File: src/rtl/grant_burst_scheduler.sv
// grant_burst_scheduler
// Shares one downstream resource among NREQ requesters for a burst of
// burst_len grant/ack pairs. Grants are issued round-robin, one at a time,
// each waiting for its ack (or a timeout) before the next is issued.
//
// Ports:
//   clk        : single clock, posedge
//   rst        : synchronous active-high reset
//   start      : launch a burst (sampled only in IDLE)
//   burst_len  : number of grant/ack pairs, latched on accepted start
//   req        : per-requester request levels (sampled only in ARB)
//   grant      : one-hot, one-cycle registered grant pulse
//   ack        : completion of the current granted transfer
//   busy       : high in every state except IDLE
//   done       : one-cycle pulse, burst completed
//   error      : one-cycle pulse, ack timeout, burst aborted
//
// state  | meaning
// -------+-------------------------------------------------------------
// IDLE   | waiting for start
// ARB    | choosing the next requester round-robin from ptr
// WAIT   | grant outstanding; first cycle is the grant cycle, then ack
// DONE   | done pulse, back to IDLE
// ERR    | error pulse after ack timeout, back to IDLE
module grant_burst_scheduler #(
    parameter int NREQ    = 4,
    parameter int CNT_W   = 4,
    parameter int TIMEOUT = 15
) (
    input  logic             clk,
    input  logic             rst,
    input  logic             start,
    input  logic [CNT_W-1:0] burst_len,
    input  logic [NREQ-1:0]  req,
    output logic [NREQ-1:0]  grant,
    input  logic             ack,
    output logic             busy,
    output logic             done,
    output logic             error
);

    localparam int PTR_W = $clog2(NREQ);
    localparam int TMR_W = $clog2(TIMEOUT + 1);

    typedef enum logic [2:0] {
        S_IDLE,
        S_ARB,
        S_WAIT,
        S_DONE,
        S_ERR
    } state_t;

    state_t             state_q, state_d;
    logic [CNT_W-1:0]   len_q, len_d;
    logic [CNT_W-1:0]   cnt_q, cnt_d;
    logic [TMR_W-1:0]   timer_q, timer_d;
    logic [PTR_W-1:0]   ptr_q, ptr_d;
    logic [NREQ-1:0]    grant_q, grant_d;
    logic               busy_q, busy_d;
    logic               done_q, done_d;
    logic               error_q, error_d;

    logic               found;
    logic [PTR_W-1:0]   winner;
    logic [PTR_W-1:0]   idx_w;
    logic [CNT_W:0]     cnt_inc;
    logic [TMR_W-1:0]   timer_inc;

    // Round-robin search: first requester at or after ptr, wrapping.
    always_comb begin
        found  = 1'b0;
        winner = '0;
        idx_w  = '0;
        for (int i = 0; i < NREQ; i++) begin
            idx_w = PTR_W'((int'(ptr_q) + i) % NREQ);
            if (!found && req[idx_w]) begin
                found  = 1'b1;
                winner = idx_w;
            end
        end
    end

    // One extra bit so cnt+1 can never wrap before comparing against len.
    assign cnt_inc   = {1'b0, cnt_q} + {{CNT_W{1'b0}}, 1'b1};
    assign timer_inc = timer_q + TMR_W'(1);

    always_comb begin
        state_d = state_q;
        len_d   = len_q;
        cnt_d   = cnt_q;
        timer_d = timer_q;
        ptr_d   = ptr_q;
        grant_d = '0;

        unique case (state_q)
            S_IDLE: begin
                if (start) begin
                    len_d   = burst_len;
                    cnt_d   = '0;
                    timer_d = '0;
                    state_d = (burst_len == '0) ? S_DONE : S_ARB;
                end
            end
            S_ARB: begin
                if (found) begin
                    grant_d[winner] = 1'b1;
                    timer_d         = '0;
                    ptr_d           = (winner == PTR_W'(NREQ - 1)) ? '0 : winner + PTR_W'(1);
                    state_d         = S_WAIT;
                end
            end
            S_WAIT: begin
                // grant_q is high only during the grant cycle; ack is ignored there.
                if (grant_q == '0) begin
                    if (ack) begin
                        if (cnt_inc == {1'b0, len_q}) begin
                            state_d = S_DONE;
                        end else begin
                            cnt_d   = cnt_inc[CNT_W-1:0];
                            timer_d = '0;
                            state_d = S_ARB;
                        end
                    end else begin
                        timer_d = timer_inc;
                        if (timer_inc == TMR_W'(TIMEOUT)) begin
                            state_d = S_ERR;
                        end
                    end
                end
            end
            S_DONE: begin
                cnt_d   = '0;
                timer_d = '0;
                state_d = S_IDLE;
            end
            S_ERR: begin
                cnt_d   = '0;
                timer_d = '0;
                state_d = S_IDLE;
            end
            default: state_d = S_IDLE;
        endcase

        busy_d  = (state_d != S_IDLE);
        done_d  = (state_d == S_DONE);
        error_d = (state_d == S_ERR);
    end

    always_ff @(posedge clk) begin
        if (rst) begin
            state_q <= S_IDLE;
            len_q   <= '0;
            cnt_q   <= '0;
            timer_q <= '0;
            ptr_q   <= '0;
            grant_q <= '0;
            busy_q  <= 1'b0;
            done_q  <= 1'b0;
            error_q <= 1'b0;
        end else begin
            state_q <= state_d;
            len_q   <= len_d;
            cnt_q   <= cnt_d;
            timer_q <= timer_d;
            ptr_q   <= ptr_d;
            grant_q <= grant_d;
            busy_q  <= busy_d;
            done_q  <= done_d;
            error_q <= error_d;
        end
    end

    assign grant = grant_q;
    assign busy  = busy_q;
    assign done  = done_q;
    assign error = error_q;

endmodule

File: config.mk
export PLATFORM = ihp-sg13g2
export DESIGN_NAME = grant_burst_scheduler
export DESIGN_NICKNAME = d
export VERILOG_FILES = /design/src/rtl/grant_burst_scheduler.sv
export SDC_FILE = /design/constraint.sdc
export NUM_CORES = 1
export LEC_CHECK = 0
export BUFFER_PORTS_ARGS = -buffer_cell sg13g2_buf_2
export CAP_MARGIN = 20
export CORE_MARGIN = 17
export CORE_UTILIZATION = 50
export CTS_BUF_LIST = sg13g2_buf_4
export DETAILED_ROUTE_END_ITERATION = 7
export PLACE_DENSITY = 0.75
export SETUP_SLACK_MARGIN = 0.1
export SLEW_MARGIN = 10
export SYNTH_ARGS = -nofsm -noshare
export SYNTH_HDL_FRONTEND = slang
export SYNTH_SLANG_ARGS = --single-unit
File: constraint.sdc
create_clock -name clk -period 2.5 [get_ports clk]
set_input_delay 0.125 -clock clk [delete_from_list [all_inputs] [get_ports clk]]
set_output_delay 0.125 -clock clk [all_outputs]
set_load 0.05 [all_outputs]
==> run summary, run 1 <==
Status - finished clean
Die Y-Extent - 105 um
Total number of vias - 1242
Period utilization - 53.7%
Worst setup path category - flip-flop to flip-flop
Dpl hpwl - 3600 um
Clk_skew - 0.00895 ns
Initial antenna violation count - 0
Min cycle time layout - 1.34 ns
Area delta synth->final - 15.6%
DR iter-0 viols - 75
Peak Freq - 745 MHz
First-pass GRT wire length - 7470 um
Largest stage delay, worst path - 0.39 ns
Seq/Total Area, Yosys - 45.1%
Nets - 223
Final wirelength - 4420 um
Cts hold-fix bufs - 0
Starting Density - 52.4%
Most frequent cells in the layout - 23 x o21ai_1, 23 x dfrbpq_1, 23 x tiehi, 18 x buf_2
Data required, critical path - 2.55 ns
First-pass DRT Iterations - 4
Post-route ant nets - 0
Max Buffers Root-to-Sink - 2
CP Launch Type - flip-flop
Synth Cell Area - 0.00250 mm^2
Ant. Diodes - 0
Setup TNS - 0 ns
Largest net degree at the start of global routing - 9
Crit-path slowest cell - nor4_1
Setup Buffers After CTS - 0
Final Wtd Congestion - 0.508
CTS buffer count - 5
CP Capture Type - flip-flop
Row count - 18
Max-fanout violation count - 0
Skew-Pair Late Insertion Delay - 0.19 ns
Reg2Reg Depth - 6
Total power density per cell area - 270 mW/mm^2
CTS tree - done
Peak supply drop - 0.00319 V
# Taps - 0
Distinct cells, synth - 31
Drt via density - 5.91
Depth of the CTS H-tree - 2
Cell count after placement - 204
DR WL/cell - 21.1 um
Pins Over Slew Limit - 0
Gr ovfl total - 0
Yosys reg bits - 23
Pleak - 125 nW
Die area - 0.0110 mm^2
DRC viols - 0
Max cap viols - 0
Vias in the first global route - 1272
Setup violators final - 0
Path type of the worst min-delay path - input pin to flip-flop
Mean Syn Cell Area - 15.3 um^2
Arrival time at the worst endpoint - 1.39 ns
Final cell count without fillers - 210
Mapped Cells - 163
Post-CTS resize count - 0
Crit path max fanout - 6
RSZ-0062 raised after global routing - no
Total GRT Usage - 6.11%
Clock sink count - 23
Root Driver - buf_4
Count of final hold-check violations - 0
Chip width - 105 um
Synth Warn # - 1
Clock transition at path regs - 0.05 ns
IO Pins - 19
Slew at the pin closest to its max-slew limit - 0.491 ns
Crit-path cells - buf_1 > nand2b_1 > nor4_1 > and3_1 > nor2_1 > o21ai_1
Share of layout cells above drive strength 1 - 12.4%
Hold path depth - 3
Port-buffer cells - 18
Core ar. - 0.00477 mm^2
Worst slew margin - 80.4%
## stage by stage
step           utilization (%)  setup WS [ns]  hold slack [ns]  instance area [um^2]  total power (W)
6_report                  60.6           1.16            0.187                  2890         0.000779
5_1_grt                   60.6           1.03            0.192                  2890         0.000808
4_1_cts                   60.6           1.16            0.177                  2890         0.000781
3_5_place_dp              58.9           1.19            0.302                  2810         0.000629
3_3_place_gp              58.9           1.20            0.294                  2810         0.000624
2_1_floorplan                -           1.25            0.248                  2660         0.000601
## logic make-up after synthesis
kind of cell	Yosys count	synth area share, %
other	1	0.290
XOR/XNOR	3	1.74
multiplexers	5	3.63
buffers and inverters	14	4.07
AND/OR/NAND/NOR	77	29.7
AO/OA/AOI/OAI	40	15.5
flip-flops	23	45.1
## power by group
part,internal [W],total (W),switching [W]
clock,0.0000750,0.000155,0.0000800
combinational,0.0000391,0.0000982,0.0000591
sequential,0.000517,0.000526,0.00000901
total,0.000631,0.000779,0.000148
## final cells by class
cell class	instances	area, um^2
fillers	273	1880
clock buffers	5	72.6
clock inverters	1	5.44
inverters	10	54.4
tie cells	23	167
flip-flops and latches	23	1130
repair buffers	23	200
multi-input cells	125	1260
## critical path, delay by kind of cell, from the launching register on
family / cells / cell delay (ns)
simple gates: 4 / 0.76
flops: 1 / 0.23
buf+inv: 1 / 0.16
compound gates: 1 / 0.05
## path summary, 6_finish.rpt
check,startpoint,endpoint,slack (ns)
worst min register to register,timer_q[3],timer_q[3],0.32
worst max register to register,state_q[1],busy,1.16
worst min-delay path,ack,timer_q[0],0.19
worst max-delay path,state_q[1],busy,1.16
## metal layers
| metal | GRT usage (%) | vias to the layer above | routed length, um |
|---|---|---|---|
| Metal4 | 0 | 0 | 177 |
| Metal3 | 8.98 | 45 | 1740 |
| Metal1 | - | 661 | - |
| Metal5 | 0 | - | 0 |
| Metal2 | 16.4 | 536 | 2510 |
## flip-flops by register name (all words and copies together) (netlist names)
| register | flops |
|---|---|
| grant | 4 |
| busy | 1 |
| timer_q | 4 |
| state_q | 2 |
| ptr_q | 2 |
| error | 1 |
| cnt_q | 4 |
| done | 1 |
| len_q | 4 |
## cell usage after synthesis
library cell | count | area (um^2)
mux2_1 | 5 | 90.7
or3_1 | 2 | 25.4
xnor2_1 | 1 | 14.5
nor4_1 | 2 | 21.8
nor4_2 | 1 | 21.8
xor2_1 | 2 | 29.0
nor3_1 | 3 | 27.2
o21ai_1 | 23 | 209
nand3_1 | 7 | 63.5
and2_1 | 7 | 63.5
a21oi_2 | 1 | 14.5
nand2b_1 | 2 | 18.1
a21oi_1 | 12 | 109
buf_2 | 1 | 9.07
nand2_1 | 10 | 72.6
tiehi | 1 | 7.26
and4_1 | 2 | 29.0
or4_1 | 3 | 43.5
nand2_2 | 1 | 10.9
a21o_1 | 2 | 25.4
nor2b_1 | 11 | 99.8
nand3b_1 | 5 | 63.5
nor2_1 | 12 | 87.1
dfrbpq_1 | 23 | 1130
nand4_1 | 3 | 32.7
buf_8 | 1 | 23.6
inv_1 | 10 | 54.4
or2_1 | 4 | 36.3
buf_1 | 2 | 14.5
a221oi_1 | 2 | 29.0
and3_1 | 2 | 25.4
Note: power is estimated with default switching activity, not from simulation.
==> run 2, diff against run 1 <==
--- a/config.mk
+++ b/config.mk
@@ -11,7 +11,7 @@
 export CORE_UTILIZATION = 50
 export CTS_BUF_LIST = sg13g2_buf_4
 export DETAILED_ROUTE_END_ITERATION = 7
-export PLACE_DENSITY = 0.75
+export PLACE_DENSITY = 0.78
 export SETUP_SLACK_MARGIN = 0.1
 export SLEW_MARGIN = 10
 export SYNTH_ARGS = -nofsm -noshare
==> constraint.sdc (replaced) <==
create_clock -name clk -period 1.15 [get_ports clk]
set_input_delay 0.0575 -clock clk [delete_from_list [all_inputs] [get_ports clk]]
set_output_delay 0.0575 -clock clk [all_outputs]
set_load 0.05 [all_outputs]
==> run 2 against run 1 <==
  * The run now ends with negative setup slack unresolved
  * Utilization rose by 4.5 points
  * Hold slack worse by 0.13 ns
  * Critical path depth did not move
  * Die area is the same
  * Non-clock buffer count is 20 higher
  * Count of clock-buffer cells in the layout unchanged
  * Register-to-register slack got worse by 1.2 ns
  * Clock skew shrank 0.0021 ns
  * Sequential share of layout area shrank 2.1 points
  * Sequential cell count unchanged
  * Critical path type unchanged
  * Largest cell class unchanged
==> run summary, run 2 (synthesized netlist as in run 1, its figures left out) <==
Hold slack - 0.0567 ns (-0.131 ns)
Pleak - 121 nW (-2.6%)
Final worst slack - -0.0333 ns (-1.19 ns)
Total power density per cell area - 557 mW/mm^2 (+110%)
CP Launch Type - flip-flop
Share of layout cells above drive strength 1 - 21.1% (+8.7 points)
Skew-Pair Late Insertion Delay - 0.19 ns (about the same)
Depth of the CTS H-tree - 2 (unchanged)
Max cap viols - 0 (unchanged)
RSZ-0062 raised after global routing - yes
Count of final hold-check violations - 0 (unchanged)
DR WL/cell - 19.3 um (-8.4%)
DRC viols - 0 (unchanged)
Area delta synth->final - 24.3%
Failing checks - negative setup slack
Reg2Reg Depth - 6 (unchanged)
IO Pins - 19 (unchanged)
Final Wtd Congestion - 0.513 (+0.91%)
Final cell count without fillers - 232 (+10%)
Metal4 WL - 354 um (+100%)
Chip width - 105 um (unchanged)
Worst slew margin - 90.8% (+10 points)
Max-fanout violation count - 0 (unchanged)
Crit path max fanout - 4 (-2)
CP Capture Type - flip-flop
Hold path depth - 2 (-1)
Multi-input gate area - 0.00128 mm^2 (+1.7%)
Root Driver - buf_4
Hold Path Sink - ptr_q[1]
Arrival time at the worst endpoint - 1.25 ns (-0.14 ns)
Initial antenna violation count - 0 (unchanged)
Final wirelength - 4470 um (+1.2%)
Post-place setup slack - -0.0374 ns (-1.22 ns)
Peak supply drop - 0.00567 V (+78%)
Port-buffer cells - 18 (unchanged)
CP startpoint - cnt_q[1]
Drt via density - 5.79 (-2.1%)
Ant. Diodes - 0 (unchanged)
Sequential cell area - 0.00115 mm^2 (+1.8%)
Post-route ant nets - 0 (unchanged)
Max Buffers Root-to-Sink - 2 (unchanged)
Core ar. - 0.00477 mm^2 (unchanged)
# Taps - 0 (unchanged)
Metal3 WL - 1710 um (-1.7%)
Setup violators final - 5 (+5)
Dpl hpwl - 3510 um (-2.3%)
Period utilization - 103% (+49 points)
Top routing layer in use - Metal4
Pins Over Slew Limit - 0 (unchanged)
Worst setup path category - flip-flop to flip-flop
Die area - 0.0110 mm^2 (unchanged)
Gr ovfl total - 0 (unchanged)
Data required, critical path - 1.22 ns (-1.33 ns)
First-pass GRT wire length - 7320 um (-1.9%)
Most frequent cells in the layout - 23 x o21ai_1, 23 x tiehi, 23 x buf_2, 19 x buf_1
Beginning of the worst hold path - rst
R2r setup slk - -0.03 ns (-1.19 ns)
Nets - 243 (+9.0%)
Clock transition at path regs - 0.05 ns (about the same)
Row count - 18 (unchanged)
Die Y-Extent - 105 um (unchanged)
CTS buffer count - 5 (unchanged)
Slew at the pin closest to its max-slew limit - 0.231 ns (-0.260 ns)
Vias in the first global route - 1240 (-2.5%)
Starting Density - 52.4% (unchanged)
Wire length on Metal2 - 2410 um (-3.8%)
Layout filler cell count - 236 (-14%)
Reg-to-Reg End - timer_q[1]
CTS tree - done
Path type of the worst min-delay path - input pin to flip-flop
First-pass DRT Iterations - 4 (unchanged)
Largest net degree at the start of global routing - 9 (unchanged)
Total GRT Usage - 6.19% (+0.077 points)
Clock sink count - 23 (unchanged)
Min cycle time layout - 1.18 ns (-0.159 ns)
Peak Freq - 845 MHz (+13%)
Total number of vias - 1343 (+8.1%)
Reg-to-Reg Start - cnt_q[1]
Cell count after placement - 216 (+5.9%)
DR iter-0 viols - 173 (+130%)
Status - finished, violations left
Clk_skew - 0.00683 ns (-0.00212 ns)
-- run 2: area by class of cell --
cell class,count,share of cell area [%]
flip-flops and latches,23,36.9
repair buffers,43,11.6
multi-input cells,125,41.4
clock inverters,3,0.526
tie cells,23,5.38
inverters,10,1.81
clock buffers,5,2.34
-- run 2: per-stage QoR --
step	total power, W	TNS (ns)	area (um^2)	utilization [%]
after floorplan	0.00131	-0.00669	2680	-
after global placement	0.00137	0	2920	61.1
after detailed placement	0.00138	-0.109	2920	61.1
after CTS	0.00173	-0.0597	3040	63.7
after global routing	0.00181	-0.804	3100	65.1
final	0.00173	-0.0709	3100	65.1
-- run 2: power breakdown --
group	switching, W	total, W	internal [W]
sequential	0.0000174	0.00115	0.00113
combinational	0.000137	0.000241	0.000105
clock	0.000175	0.000343	0.000168
total	0.000329	0.00173	0.00140
-- run 2: worst max-delay path by stage --
| stage | cells after the start | endpoint | slack (ns) |
|---|---|---|---|
| floorplan | 6 | cnt_q[1] | -0.002 |
| global placement | 6 | cnt_q[0] | 0.003 |
| detailed placement | 6 | timer_q[1] | -0.04 |
| CTS | 6 | timer_q[1] | -0.04 |
| global route | 6 | timer_q[1] | -0.1 |
| finish | 6 | timer_q[1] | -0.03 |
-- run 2: timing repair --
action,4_1_cts,5_1_grt
hold buffers,0,0
pin swaps,11,12
resized for setup,4,10
endpoints found under the setup margin,11,20
setup buffers,3,5
-- run 2: metal layers --
| metal | vias to the layer above | track usage (%) |
|---|---|---|
| Metal5 | - | 0 |
| Metal4 | 0 | 0 |
| Metal3 | 78 | 8.18 |
| Metal2 | 560 | 17.9 |
| Metal1 | 705 | - |
-- run 2: worst max-delay path: stages, from the launching register on --
cell and delay (ns):
dfrbpq_2 0.21, nor2b_1 0.08, or3_1 0.14, a221oi_1 0.24, and4_1 0.25, o21ai_1 0.09
o21ai_1 0.05
==> run 3, diff against run 2 <==
--- a/config.mk
+++ b/config.mk
@@ -7,11 +7,14 @@
 export LEC_CHECK = 0
 export BUFFER_PORTS_ARGS = -buffer_cell sg13g2_buf_2
 export CAP_MARGIN = 20
+export CELL_PAD_IN_SITES_DETAIL_PLACEMENT = 2
+export CELL_PAD_IN_SITES_GLOBAL_PLACEMENT = 2
 export CORE_MARGIN = 17
-export CORE_UTILIZATION = 50
+export CORE_UTILIZATION = 35
 export CTS_BUF_LIST = sg13g2_buf_4
 export DETAILED_ROUTE_END_ITERATION = 7
-export PLACE_DENSITY = 0.78
+export GPL_ROUTABILITY_DRIVEN = 0
+export PLACE_DENSITY = 0.82
 export SETUP_SLACK_MARGIN = 0.1
 export SLEW_MARGIN = 10
 export SYNTH_ARGS = -nofsm -noshare
==> run 3 against run 2 <==
  * The run still ends with negative setup slack unresolved
  * Critical path depth is 2 higher
  * Via count is 7.6% higher
  * Sequential cell count stayed put
  * Maximum frequency is 1.7% lower
  * Hold slack better by 0.076 ns
  * Final area is 5.8% higher
  * Critical endpoint is now cnt_q[2]
  * Largest power group unchanged
  * Die area is 28% higher
  * Register-to-register slack worse by 0.02 ns
==> run summary, run 3 (synthesized netlist as in run 1, its figures left out) <==
CTS buffer count - 5 (unchanged)
Multi-input gate area - 0.00133 mm^2 (+3.5%)
DR WL/cell - 28.0 um (+45%)
First-pass DRT Iterations - 4 (unchanged)
Area delta synth->final - 31.4%
Dpl hpwl - 4600 um (+31%)
Failing checks - negative setup slack
Ant. Diodes - 0 (unchanged)
Crit path max fanout - 6 (+2)
Post-route ant nets - 0 (unchanged)
Arrival time at the worst endpoint - 1.28 ns (+0.03 ns)
Peak Freq - 831 MHz (-1.7%)
Drt via density - 5.92 (+2.3%)
CP Launch Type - flip-flop
Reg-to-Reg End - cnt_q[2]
CTS tree - done
Period utilization - 105% (+1.8 points)
Placed instance area - 0.00296 mm^2 (+1.7%)
Largest net degree at the start of global routing - 9 (unchanged)
Final instance area - 0.00328 mm^2 (+5.8%)
Row count - 21 (+3)
Chip width - 118 um (+13%)
CP startpoint - cnt_q[0]
Reg2Reg Depth - 8 (+2)
Data required, critical path - 1.22 ns (about the same)
DRC viols - 0 (unchanged)
Root Driver - buf_4
First-pass GRT wire length - 9720 um (+33%)
Pleak - 221 nW (+82%)
Total power density per cell area - 550 mW/mm^2 (-1.3%)
Status - finished, violations left
Path type of the worst min-delay path - input pin to flip-flop
Total GRT Usage - 6.23% (+0.039 points)
CP Capture Type - flip-flop
Core ar. - 0.00667 mm^2 (+40%)
Layout filler cell count - 451 (+91%)
Final worst slack - -0.0538 ns (-0.0205 ns)
Hold slack - 0.133 ns (+0.0764 ns)
Setup TNS - -0.325 ns (-0.254 ns)
Vias in the first global route - 1467 (+18%)
Worst setup path category - flip-flop to flip-flop
IO Pins - 19 (unchanged)
Sequential cell area - 0.00114 mm^2 (-0.16%)
Max-fanout violation count - 0 (unchanged)
DR iter-0 viols - 127 (-27%)
# Taps - 0 (unchanged)
Setup violators final - 10 (+5)
Clk_skew - 0.0113 ns (+0.00449 ns)
Final wirelength - 6840 um (+53%)
RSZ-0062 raised after global routing - yes
Depth of the CTS H-tree - 2 (unchanged)
Die Y-Extent - 118 um (+13%)
Port-buffer cells - 18 (unchanged)
Critical Path Sink - cnt_q[2]
Slew at the pin closest to its max-slew limit - 0.223 ns (-0.00773 ns)
Pins Over Slew Limit - 0 (unchanged)
Min cycle time layout - 1.20 ns (+0.0205 ns)
Skew-Pair Late Insertion Delay - 0.20 ns (about the same)
Max cap viols - 0 (unchanged)
Max Buffers Root-to-Sink - 2 (unchanged)
Gr ovfl total - 0 (unchanged)
Starting Density - 37.5% (-15 points)
Clock transition at path regs - 0.06 ns (about the same)
Die area - 0.0140 mm^2 (+28%)
Most frequent cells in the layout - 26 x buf_2, 25 x buf_1, 23 x o21ai_1, 23 x tiehi, 13 x dfrbpq_1
Initial antenna violation count - 0 (unchanged)
Peak supply drop - 0.00642 V (+13%)
Worst slew margin - 91.1% (+0.31 points)
Commonest non-fill, non-tap cell in the layout - buf_2
Nets - 255 (+4.9%)
Reg-to-Reg Start - cnt_q[0]
Post-place setup slack - -0.0723 ns (-0.0349 ns)
Clock sink count - 23 (unchanged)
Cell count after placement - 222 (+2.8%)
Count of final hold-check violations - 0 (unchanged)
Final cell count without fillers - 244 (+5.2%)
R2r setup slk - -0.05 ns (-0.02 ns)
Total number of vias - 1445 (+7.6%)
Share of layout cells above drive strength 1 - 26.2% (+5.1 points)
==> run 3: cell types whose count changed in the layout (fill, tap and decap cells not counted), sizes merged <==
cell         before  now
dlygate4sd3       0    1
buf              48   59
==> run 3: through the flow <==
| step | total power, W | utilization, % |
|---|---|---|
| 2_1_floorplan | 0.00131 | - |
| 3_3_place_gp | 0.00138 | 44.5 |
| 3_5_place_dp | 0.00139 | 44.5 |
| 4_1_cts | 0.00177 | 47.3 |
| 5_1_grt | 0.00188 | 49.3 |
| 6_report | 0.00181 | 49.3 |
==> run 3: worst max-delay path, stage by stage (launching register included) <==
cell,delay [ns]
dfrbpq_2,0.23
nand2_2,0.07
buf_2,0.09
a21oi_2,0.08
o21ai_1,0.11
buf_2,0.12
a21o_1,0.18
o21ai_1,0.13
a21oi_2,0.07
==> run 3: worst min-delay path by stage <==
stage                 start    endpoint  slack [ns]  cells after the start
4_1_cts                 rst  timer_q[0]       0.003                      2
2_1_floorplan           ack        done        0.18                      2
3_5_place_dp            rst  timer_q[0]        0.23                      2
6_report       burst_len[1]    len_q[1]        0.13                      3
5_1_grt        burst_len[1]    len_q[1]        0.13                      3
3_3_place_gp            rst  timer_q[0]        0.22                      2
==> run 3: metal layers <==
layer	GRT usage, %	wire length [um]
Metal5	0	0
Metal4	0	133
Metal3	8.40	2530
Metal2	17.7	4180
==> run 3: area by class of cell <==
class / count / area share (%)
multi-input combinational: 125 / 40.5
tie: 23 / 5.08
timing repair buffer: 55 / 15.1
sequential: 23 / 34.9
clock buffer: 5 / 2.21
clock inverter: 3 / 0.497
inverter: 10 / 1.77
==> run 3: what timing repair did <==
action,4_1_cts,5_1_grt
endpoints found under the hold margin,0,1
endpoints found under the setup margin,17,20
hold buffers,0,1
resized for setup,14,15
setup buffers,7,6
pin swaps,9,8
==> run 3: power by group <==
part           switching, W  internal [W]
Sequential        0.0000198       0.00113
Combinational      0.000169      0.000121
Clock              0.000202      0.000169
